File: src/rtl/sm_acc_ctrl.sv
`default_nettype none
// +--------------------------------------------------------------------------+
// | sm_acc_ctrl: sign-magnitude accumulator controller around an rca8 adder.  |
// | Optional saturation via SM_ACC_SAT_EN.                      Revision: 1.0 |
// +--------------------------------------------------------------------------+
module sm_acc_ctrl #(
   parameter logic [7:0] ACC_INIT = 8'h00,
   parameter int         COUNT_W  = 8
) (
   input  logic               clk,
   input  logic               rst_n,
   input  logic               in_valid,
   output logic               in_ready,
   input  logic [7:0]         in_data,
   input  logic               in_op,
   input  logic               in_clr,
   output logic [7:0]         add_x,
   output logic [7:0]         add_y,
   output logic               add_cin,
   input  logic [7:0]         add_z,
   input  logic               add_cout,
   input  logic               add_ovr,
   output logic               out_valid,
   input  logic               out_ready,
   output logic [7:0]         out_acc,
   output logic               out_ovr,
   output logic               ovf_sticky,
   output logic [COUNT_W-1:0] op_cnt
);

   localparam logic [1:0] S_IDLE = 2'd0;
   localparam logic [1:0] S_EXEC = 2'd1;
   localparam logic [1:0] S_RESP = 2'd2;

   logic [1:0]         state;
   logic [1:0]         state_nxt;
   logic [7:0]         acc;
   logic [7:0]         base_r;
   logic [7:0]         opnd_r;
   logic               ovr_r;
   logic               sticky_r;
   logic [COUNT_W-1:0] cnt_r;
   logic               accept;
   logic [7:0]         opnd_inv;
   logic [7:0]         opnd_norm;
   logic [7:0]         z_norm;
   logic [7:0]         acc_nxt;
   logic               unused_cout;

   assign unused_cout = add_cout;

   always_ff @(posedge clk) begin
      if (!rst_n) state <= S_IDLE;
      else        state <= state_nxt;
   end

   always_comb begin
      state_nxt = state;
      case (state)
         S_IDLE:  if (in_valid)  state_nxt = S_EXEC;
         S_EXEC:                 state_nxt = S_RESP;
         S_RESP:  if (out_ready) state_nxt = S_IDLE;
         default:                state_nxt = S_IDLE;
      endcase
   end

   always_comb begin
      in_ready  = 1'b0;
      out_valid = 1'b0;
      case (state)
         S_IDLE:  in_ready  = 1'b1;
         S_RESP:  out_valid = 1'b1;
         default: ;
      endcase
   end

   assign accept    = in_valid && (state == S_IDLE);
   // Subtraction is addition of the sign-flipped operand; -0 must never reach the adder.
   assign opnd_inv  = {in_data[7] ^ in_op, in_data[6:0]};
   assign opnd_norm = (opnd_inv == 8'h80) ? 8'h00 : opnd_inv;
   assign z_norm    = (add_z == 8'h80) ? 8'h00 : add_z;

`ifdef SM_ACC_SAT_EN
   assign acc_nxt = add_ovr ? (base_r[7] ? 8'hFF : 8'h7F) : z_norm;
`else
   assign acc_nxt = z_norm;
`endif

   always_ff @(posedge clk) begin
      if (!rst_n) begin
         acc      <= ACC_INIT;
         base_r   <= ACC_INIT;
         opnd_r   <= 8'h00;
         ovr_r    <= 1'b0;
         sticky_r <= 1'b0;
         cnt_r    <= '0;
      end else if (accept) begin
         base_r <= in_clr ? ACC_INIT : acc;
         opnd_r <= opnd_norm;
         if (in_clr) begin
            sticky_r <= 1'b0;
            cnt_r    <= '0;
         end
      end else if (state == S_EXEC) begin
         acc      <= acc_nxt;
         ovr_r    <= add_ovr;
         sticky_r <= sticky_r | add_ovr;
         cnt_r    <= cnt_r + COUNT_W'(1);
      end
   end

   // Adder inputs come straight from registers so they cannot glitch.
   assign add_x      = base_r;
   assign add_y      = opnd_r;
   assign add_cin    = 1'b0;
   assign out_acc    = acc;
   assign out_ovr    = ovr_r;
   assign ovf_sticky = sticky_r;
   assign op_cnt     = cnt_r;

endmodule
`default_nettype wire
File: config.mk
export PLATFORM = asap7
export DESIGN_NAME = sm_acc_ctrl
export DESIGN_NICKNAME = d
export VERILOG_FILES = /design/src/rtl/sm_acc_ctrl.sv
export SDC_FILE = /design/constraint.sdc
export NUM_CORES = 1
export LEC_CHECK = 0
export ABC_AREA = 0
export BUFFER_PORTS_ARGS = -buffer_cell BUFx2_ASAP7_75t_R
export CAP_MARGIN = 30
export CORE_MARGIN = 1
export CORE_UTILIZATION = 39
export CORNER = BC
export CTS_BUF_LIST = BUFx8_ASAP7_75t_R
export DETAILED_ROUTE_END_ITERATION = 7
export GPL_TIMING_DRIVEN = 1
export HOLD_SLACK_MARGIN = 3.0
export PLACE_DENSITY = 0.66
export SLEW_MARGIN = 10
export SYNTH_ARGS = -nofsm -noshare
export SYNTH_HDL_FRONTEND = slang
export SYNTH_SLANG_ARGS = --single-unit
File: constraint.sdc
# times in ps, capacitances in fF
create_clock -name clk -period 200 [get_ports clk]
set_clock_uncertainty 20 [all_clocks]
set_input_delay 40 -clock clk [delete_from_list [all_inputs] [get_ports clk]]
set_output_delay 40 -clock clk [all_outputs]
set_load 1 [all_outputs]
==> results of run 1 <==
## worst reg2reg max path, stage delays in order, from the launching register on
cell and delay, ps:
DFFHQNx1 44, OR3x2 33, OR4x1 36, OR4x1 28
AND3x2 14
## how the worst min path moves through the flow
| stage | from | endpoint | slack, ps | depth (start not counted) |
|---|---|---|---|---|
| after floorplan | in_data[0] | add_y[0] | 23 | 1 |
| after global placement | add_x[6] | add_x[6] | 23 | 2 |
| after global routing | out_ready | state[1] | 4 | 3 |
| after detailed placement | add_x[0] | add_x[0] | 23 | 2 |
| after CTS | out_ready | state[1] | 4 | 3 |
| final | out_ready | state[1] | 4 | 3 |
## power by group through the flow
stage / Combinational (mW) / Clock (mW) / Sequential, mW
2_1_floorplan: 0.0515 / 0 / 0.303
3_3_place_gp: 0.0806 / 0 / 0.304
3_5_place_dp: 0.0807 / 0 / 0.304
4_1_cts: 0.0881 / 0.234 / 0.295
5_1_grt: 0.0924 / 0.240 / 0.295
6_report: 0.0883 / 0.231 / 0.295
## final cells by class
type / instances / area, sq um
clock buffer: 6 / 1.050
clock inverter: 2 / 0.08748
fill: 289 / 24.57
inverter: 38 / 1.662
multi-input combinational: 82 / 8.763
sequential: 36 / 10.53
tap: 54 / 1.575
tie: 1 / 0.04374
timing repair buffer: 71 / 5.263
## layout by cell type (no fill, tap or decap), drive strengths merged, types with 6 or more instances in the layout
| cell type | n |
|---|---|
| AND2 | 6 |
| AND3 | 6 |
| AO21 | 7 |
| AO22 | 7 |
| AO32 | 9 |
| BUF | 77 |
| DFFHQN | 36 |
| INV | 40 |
| OA211 | 10 |
| OR3 | 9 |
| OR4 | 7 |
## through the flow
stage / instances / hold slack [ps] / power, mW / cell area, sq um
after detailed placement: 271 / 23.40 / 0.3848 / 26.94
after floorplan: 164 / 22.60 / 0.3546 / 21.49
after global placement: 271 / 23.18 / 0.3847 / 26.94
final: 290 / 4.368 / 0.6145 / 28.97
after global routing: 290 / 4.260 / 0.6278 / 28.97
after CTS: 290 / 3.711 / 0.6169 / 28.97
## per-layer routing
layer	vias up	GRT usage [%]
M1	698	-
M2	862	13.30
M3	124	11.88
M4	37	4.099
M5	0	2.386
M6	0	0
M7	-	0
## what timing repair did
item / 4_1_cts / 5_1_grt
endpoints found under the setup margin: 1 / 0
hold buffers: 7 / 0
setup buffers: 4 / 0
hold endpoints to repair: 7 / 0
gates resized for setup: 2 / 0
## registers in the layout, indices dropped and copies added, names as in the netlist
signal	flops
add_y	8
op_cnt	8
out_acc	8
ovf_sticky	1
state	2
add_x	8
out_ovr	1
## cells by family after synthesis
logic type,after synthesis,synth area share [%]
flip-flops,36,48.85
XOR/XNOR,2,1.493
buffers and inverters,45,10.18
AO/OA/AOI/OAI,43,22.80
AND/OR/NAND/NOR,37,16.49
other,1,0.2035
==> flow_metrics.env, run 1 <==
export IMPL_status="finished clean"
export IMPL_relSlewSlack_pct=76.68
export IMPL_row_count=27
export IMPL_path_class="flip-flop to output pin"
export IMPL_critPathMaxFanout=3
export IMPL_critPathTopFamily="buffers and inverters"
export IMPL_cts_inserted_buffers=5
export IMPL_crit_cells=4
export IMPL_synth_top_cell_area_share_pct=48.85
export IMPL_worst_slew_pin_slew_ps=74.62
export IMPL_reg2reg_depth=4
export IMPL_yosysSeqAreaShare_pct=48.85
export IMPL_io_buffer_count=58
export IMPL_clk_pin_slew_worst_paths_ps=11
export IMPL_die_y_microns=9.423
export IMPL_area_growth_pct=34.80
export IMPL_clock_latency_ps=35
export IMPL_fin_setup_tns_ps=0
export IMPL_h_tree_depth=2
export IMPL_cp_slowest_cell="DFFHQNx2"
export IMPL_die_area_sq_um=88.79
export IMPL_grt_pass1_wl_microns=731
export IMPL_hold_path_class="primary input to flip-flop"
export IMPL_sw_frac_of_total_pct=23.05
export IMPL_r2r_slack_ps=23
export IMPL_powerDensity_mw_per_mm2=21210
export IMPL_synthesis_nets=188
export IMPL_drc_errors=0
export IMPL_start_util_pct=40.14
export IMPL_vdd_drop_max_mv=6.797
export IMPL_drt_first_pass_iters=4
export IMPL_ys_warn_count=1
export IMPL_clock_root_buffer="BUFx8"
export IMPL_rsz0062_at_grt="no"
export IMPL_synth_distinct_cells=27
export IMPL_grt_max_degree=18
export IMPL_slowest_delay_ps=42
export IMPL_pwr_share_comb_pct=14.4
export IMPL_rr_startpoint="op_cnt[2]"
export IMPL_drtIter0Drc=40
export IMPL_cap_violations=0
export IMPL_syn_inst=164
export IMPL_wl_per_cell_microns=1.579
export IMPL_required_ps=140
export IMPL_place_ws_ps=15.42
export IMPL_grt_pass1_vias=1670
export IMPL_cp_num_buf_inv=3
export IMPL_m2Wirelength_microns=175
export IMPL_track_usage_pct=6.450
export IMPL_synthArstFlopShare_pct=0
export IMPL_coreArea_sq_um=53.54
export IMPL_cp_end_kind="output pin"
export IMPL_switching_power_mw=0.1416
export IMPL_dieWidth_microns=9.423
export IMPL_num_io_pins=61
export IMPL_clock_power_share_pct=37.6
export IMPL_power_leakage_nw=17.77
export IMPL_final_core_util_pct=54.11
export IMPL_synthTopCellsByArea="DFFHQNx1, INVx1, OA211x2"
export IMPL_worstPathCellList="INVx1, BUFx3, AND2x2, BUFx2"
export IMPL_yosysMostFrequentCell="INVx1"
export IMPL_syn_area_per_cell_sq_um=0.1310
export IMPL_dr_total_vias=1721
export IMPL_clock_path_buffers=2
export IMPL_clkSinkCount=36
export IMPL_ant_nets=0
export IMPL_synth_commonest_cells="INVx1, DFFHQNx1, OA211x2, AO32x1, OR3x1"
export IMPL_place_hpwl_microns=326.1
export IMPL_fmax_ghz=5.124
export IMPL_syn_area_sq_um=21.49
export IMPL_fin_crit_ps=195.2
export IMPL_post_route_period_util_pct=97.58
export IMPL_fin_ws_ps=4.846
export IMPL_top_layer_used="M5"
export IMPL_wl_m4_microns=63
export IMPL_diodes=0
export IMPL_ys_ff_latch=36
export IMPL_synth_top_area_cell="DFFHQNx1"
export IMPL_cts_tree="built"
export IMPL_cp_arrival_ps=135
export IMPL_crit_path_end="out_valid"
export IMPL_crit_start="state[1]"
export IMPL_m3_wirelength_microns=195
export IMPL_r2r_end="op_cnt[7]"
export IMPL_cp_start_kind="flip-flop"
export IMPL_intPower_mw=0.4728
export IMPL_synthFlopType="DFFHQNx1"
export IMPL_overflow=0
export IMPL_hold_viol_final=0
export IMPL_globalplace_congestion=0.5403
export IMPL_drive_gt1_share_pct=44.92
export IMPL_seqPwrFrac_pct=48.0
export IMPL_viasPerCell=5.934
export IMPL_finish_net_count=259
export IMPL_maxSlewViolCount=0
export IMPL_wl_microns=458
export IMPL_setup_viol=0
(Power assumes the default switching activity.)
==> run 2: changes to the inputs <==
- ABC_AREA: 0 -> 1
- PLACE_DENSITY: 0.66 -> 0.65
==> flow_metrics.env, run 2 <==
export IMPL_status="finished clean"
export IMPL_seqPwrFrac_pct=46.9
export IMPL_powerDensity_mw_per_mm2=20130
export IMPL_cts_resized=0
export IMPL_clock_latency_ps=36
export IMPL_drt_first_pass_iters=4
export IMPL_ys_warn_count=1
export IMPL_syn_area_sq_um=24.29
export IMPL_clock_root_buffer="BUFx8"
export IMPL_fmax_ghz=5.135
export IMPL_cts_inserted_buffers=5
export IMPL_num_io_pins=61
export IMPL_drive_gt1_share_pct=43.08
export IMPL_final_area_sq_um=31.70
export IMPL_cp_start_kind="flip-flop"
export IMPL_synthFlopType="DFFHQNx1"
export IMPL_pwr_share_comb_pct=15.8
export IMPL_crit_cells=3
export IMPL_layout_common_cells="BUFx2, INVx1, DFFHQNx1, NOR2x1, OA21x2"
export IMPL_critPathTopFamily="flip-flops"
export IMPL_cap_violations=0
export IMPL_h_tree_depth=2
export IMPL_dieWidth_microns=9.891
export IMPL_viasPerCell=5.405
export IMPL_start_util_pct=41.03
export IMPL_clock_power_share_pct=37.3
export IMPL_cp_num_buf_inv=2
export IMPL_relSlewSlack_pct=77.77
export IMPL_reg2reg_depth=5
export IMPL_die_y_microns=9.891
export IMPL_setup_viol=0
export IMPL_vdd_drop_max_mv=3.942
export IMPL_drc_errors=0
export IMPL_wl_per_cell_microns=1.430
export IMPL_required_ps=140
export IMPL_dr_total_vias=1708
export IMPL_drtIter0Drc=14
export IMPL_post_route_period_util_pct=97.38
export IMPL_final_core_util_pct=53.55
export IMPL_sw_frac_of_total_pct=25.11
export IMPL_wl_microns=452
export IMPL_fin_crit_ps=194.8
export IMPL_cts_hold_buf=10
export IMPL_hold_path_class="primary input to flip-flop"
export IMPL_intPower_mw=0.4778
export IMPL_yosysSeqAreaShare_pct=43.22
export IMPL_cts_tree="built"
export IMPL_cp_arrival_ps=135
export IMPL_finish_net_count=283
export IMPL_synth_distinct_cells=28
export IMPL_synth_top_area_cell="DFFHQNx1"
export IMPL_fin_setup_tns_ps=0
export IMPL_row_count=28
export IMPL_hold_path_depth=3
export IMPL_rsz0062_at_grt="no"
export IMPL_grt_pass1_vias=1719
export IMPL_maxSlewViolCount=0
export IMPL_slowest_delay_ps=55
export IMPL_synth_commonest_cells="INVx1, DFFHQNx1, NOR2x1, OA21x2, AO22x1"
export IMPL_overflow=0
export IMPL_clock_path_buffers=2
export IMPL_place_area_sq_um=29.79
export IMPL_hold_viol_final=0
export IMPL_grt_max_degree=18
export IMPL_place_hpwl_microns=346.7
export IMPL_synthesis_nets=212
export IMPL_path_class="flip-flop to output pin"
export IMPL_die_area_sq_um=97.83
export IMPL_ant_nets=0
export IMPL_syn_inst=188
export IMPL_ys_ff_latch=36
export IMPL_critPathMaxFanout=4
export IMPL_globalplace_congestion=0.5173
export IMPL_final_common_cell="BUFx2"
export IMPL_cp_slowest_cell="DFFHQNx1"
export IMPL_grt_pass1_wl_microns=730
export IMPL_power_leakage_nw=17.99
export IMPL_worst_slew_pin_slew_ps=71.14
export IMPL_track_usage_pct=5.981
export IMPL_cts_setup_buffers=0
export IMPL_synthArstFlopShare_pct=0
export IMPL_synthTopCellsByArea="DFFHQNx1, AO22x1, NOR2x1"
export IMPL_worstPathCellList="NAND2x2, INVx1, BUFx2"
export IMPL_yosysMostFrequentCell="INVx1"
export IMPL_clkSinkCount=36
export IMPL_coreArea_sq_um=59.19
export IMPL_cp_end_kind="output pin"
export IMPL_clk_pin_slew_worst_paths_ps=11
export IMPL_synth_top_cell_area_share_pct=43.22
export IMPL_area_growth_pct=30.49
export IMPL_switching_power_mw=0.1602
export IMPL_io_buffer_count=58
export IMPL_diodes=0
export IMPL_syn_area_per_cell_sq_um=0.1292
==> run 2: cell count changes in the layout (fill, tap and decap cells not counted), moves of 6 or more <==
cell	change
OA211x2	-10
OR4x1	-6
AO22x1	+8
OAI21x1	+8
AO32x1	-9
OA21x2	+13
OR3x1	-7
NOR2x1	+18
==> run 2: area by class of cell <==
class | instances | area [sq um]
inverter | 45 | 2.114
tap | 56 | 1.633
tie | 1 | 0.04374
clock inverter | 2 | 0.1312
clock buffer | 6 | 1.050
fill | 322 | 27.50
timing repair buffer | 71 | 5.220
sequential | 36 | 10.50
multi-input combinational | 99 | 11.01
==> run 2: cells by family after synthesis <==
logic type	share of synthesized area [%]
compound gates	25.15
xor+xnor	0.6603
buf+inv	11.28
flops	43.22
other cells	0.1801
simple gates	19.51
==> run 2: worst reg2reg max path, stage by stage (launching register included) <==
cell	delay (ps)
DFFHQNx1	55
NAND2x2	22
NOR2x2	12
AOI21x1	33
OA21x2	30
NOR2x2	7
==> run 2: worst paths after layout <==
check / from / endpoint / slack (ps)
max: state[1] / in_ready / 5
min: add_z[0] / out_acc[0] / 10
max reg2reg: state[1] / op_cnt[6] / 20
min reg2reg: ovf_sticky / ovf_sticky / 17
==> run 2: stage by stage <==
step	std cells	total power [mW]	worst slack (ps)	hold WS (ps)
detailed placement	298	0.4049	13.28	16.44
CTS	316	0.6421	4.123	9.604
finish	316	0.6380	5.243	10.23
global route	316	0.6547	1.343	8.937
floorplan	188	0.3738	24.23	15.18
global placement	298	0.4045	15.40	16.13
==> run 2: per-layer routing <==
metal	vias to the layer above	global-route usage (%)	wire [microns]
M4	33	3.679	50
M5	0	3.144	27
M3	87	10.55	194
M1	729	-	-
M2	859	12.31	179
M6	0	0	0
M7	-	0	0
==> run 2: power groups by stage <==
stage               sequential, mW  clock [mW]  combinational (mW)
floorplan                    0.307           0              0.0672
global placement             0.307           0              0.0970
detailed placement           0.307           0              0.0974
CTS                          0.299       0.241               0.102
global route                 0.300       0.249               0.106
finish                       0.299       0.238               0.101
==> run 3: changes to the inputs <==
- CORE_UTILIZATION: 39 -> 51
- CTS_BUF_LIST: BUFx8_ASAP7_75t_R -> unset
- PLACE_DENSITY: 0.65 -> 0.8
==> flow_metrics.env, run 3 (synthesis results as in run 2) <==
export IMPL_status="finished clean"
export IMPL_cp_end_kind="output pin"
export IMPL_clkSinkCount=36
export IMPL_critPathMaxFanout=3
export IMPL_rsz0062_at_grt="no"
export IMPL_fmax_ghz=5.205
export IMPL_drtIter0Drc=5
export IMPL_cp_start_kind="flip-flop"
export IMPL_drc_errors=0
export IMPL_rr_startpoint="state[1]"
export IMPL_fin_crit_ps=192.1
export IMPL_maxSlewViolCount=0
export IMPL_grt_pass1_vias=1760
export IMPL_slowest_delay_ps=56
export IMPL_cp_arrival_ps=132
export IMPL_grt_max_degree=18
export IMPL_ant_nets=0
export IMPL_hp_start="add_z[2]"
export IMPL_row_count=25
export IMPL_top_layer_used="M5"
export IMPL_crit_start="state[0]"
export IMPL_instances_no_fill=319
export IMPL_cts_tree="built"
export IMPL_cts_inserted_buffers=5
export IMPL_grt_pass1_wl_microns=738
export IMPL_m3_wirelength_microns=198
export IMPL_place_area_sq_um=29.61
export IMPL_m2Wirelength_microns=163
export IMPL_track_usage_pct=7.463
export IMPL_worst_slew_pin_slew_ps=70.01
export IMPL_clock_latency_ps=39
export IMPL_diodes=0
export IMPL_wl_m4_microns=37
export IMPL_finish_net_count=292
export IMPL_layout_common_cells="BUFx2, INVx1, DFFHQNx1, NOR2x1, OA21x2"
export IMPL_die_y_microns=8.901
export IMPL_setup_viol=0
export IMPL_cap_violations=0
export IMPL_final_area_sq_um=31.68
export IMPL_crit_path_end="out_valid"
export IMPL_final_core_util_pct=68.44
export IMPL_wl_per_cell_microns=1.357
export IMPL_final_common_cell="BUFx2"
export IMPL_cp_slowest_cell="DFFHQNx2"
export IMPL_vdd_drop_max_mv=3.890
export IMPL_post_route_period_util_pct=96.06
export IMPL_reg2reg_depth=6
export IMPL_relSlewSlack_pct=78.12
export IMPL_hold_slack_ps=5.483
export IMPL_place_hpwl_microns=331.1
export IMPL_r2r_slack_ps=18
export IMPL_worstPathCellList="INVx4, NOR2x1, BUFx2"
export IMPL_clk_pin_slew_worst_paths_ps=26
export IMPL_start_util_pct=52.47
export IMPL_clock_root_buffer="BUFx2"
export IMPL_required_ps=140
export IMPL_area_growth_pct=30.43
export IMPL_placed_cells=292
export IMPL_die_area_sq_um=79.23
export IMPL_num_io_pins=61
export IMPL_clock_path_buffers=2
export IMPL_io_buffer_count=58
export IMPL_h_tree_depth=2
export IMPL_drive_gt1_share_pct=46.10
export IMPL_dr_total_vias=1751
export IMPL_globalplace_congestion=0.4945
export IMPL_r2r_end="op_cnt[6]"
export IMPL_overflow=0
export IMPL_power_leakage_nw=18.13
export IMPL_powerDensity_mw_per_mm2=17130
export IMPL_fin_setup_tns_ps=0
export IMPL_path_class="flip-flop to output pin"
export IMPL_dieWidth_microns=8.901
export IMPL_wl_microns=433
export IMPL_hold_path_class="primary input to flip-flop"
export IMPL_viasPerCell=5.489
export IMPL_coreArea_sq_um=46.29
export IMPL_hold_viol_final=0
export IMPL_drt_first_pass_iters=2
[run 3: cell types whose count changed in the layout (fill, tap and decap cells not counted), sizes merged]
cell | previous run | this run
BUF | 77 | 85
INV | 47 | 48
[run 3: worst max-delay path, delay by kind of cell, from the launching register on]
| kind | cells | cell delay [ps] |
|---|---|---|
| flops | 1 | 56 |
| buf+inv | 2 | 27 |
| simple gates | 1 | 10 |
[run 3: what timing repair did]
action / in CTS / in global routing
pin swaps: 0 / 1
endpoints found under the setup margin: 1 / 1
setup buffers: 1 / 4
endpoints found under the hold margin: 10 / 3
resized for setup: 2 / 0
hold buffers: 11 / 3
[run 3: through the flow]
step           setup slack (ps)  power, mW
2_1_floorplan             24.23     0.3738
6_report                  7.884     0.5426
4_1_cts                  0.4018     0.5405
3_5_place_dp              14.13     0.4040
5_1_grt                   1.783     0.5602
3_3_place_gp              15.33     0.4036
[run 3: layer usage]
layer / global-route usage [%] / up-vias
M7: 0 / -
M1: - / 747
M3: 13.39 / 88
M4: 3.647 / 40
M5: 4.153 / 0
M6: 0 / 0
M2: 15.64 / 876
[run 3: area by class of cell]
type / count / area (sq um)
Fill cell: 255 / 14.61
Multi-Input combinational cell: 99 / 11.01
Sequential cell: 36 / 10.53
Timing Repair Buffer: 80 / 5.949
Inverter: 45 / 2.114
Tap cell: 50 / 1.458
Clock buffer: 5 / 0.3645
Clock inverter: 3 / 0.2187
Tie cell: 1 / 0.04374
[run 3: how the worst min path moves through the flow]
stage,endpoint,slack (ps),cells past startpoint
6_report,out_acc[2],5,3
5_1_grt,out_acc[0],3,3
4_1_cts,out_acc[4],4,3
3_5_place_dp,ovf_sticky,17,1
3_3_place_gp,ovf_sticky,16,1
2_1_floorplan,ovf_sticky,15,1
[run 3: report_power, final]
group          internal, mW  total (mW)  switching [mW]
Sequential            0.288       0.297         0.00863
Clock                0.0421       0.139          0.0970
Combinational        0.0526       0.107          0.0544
Total                 0.383       0.543           0.160
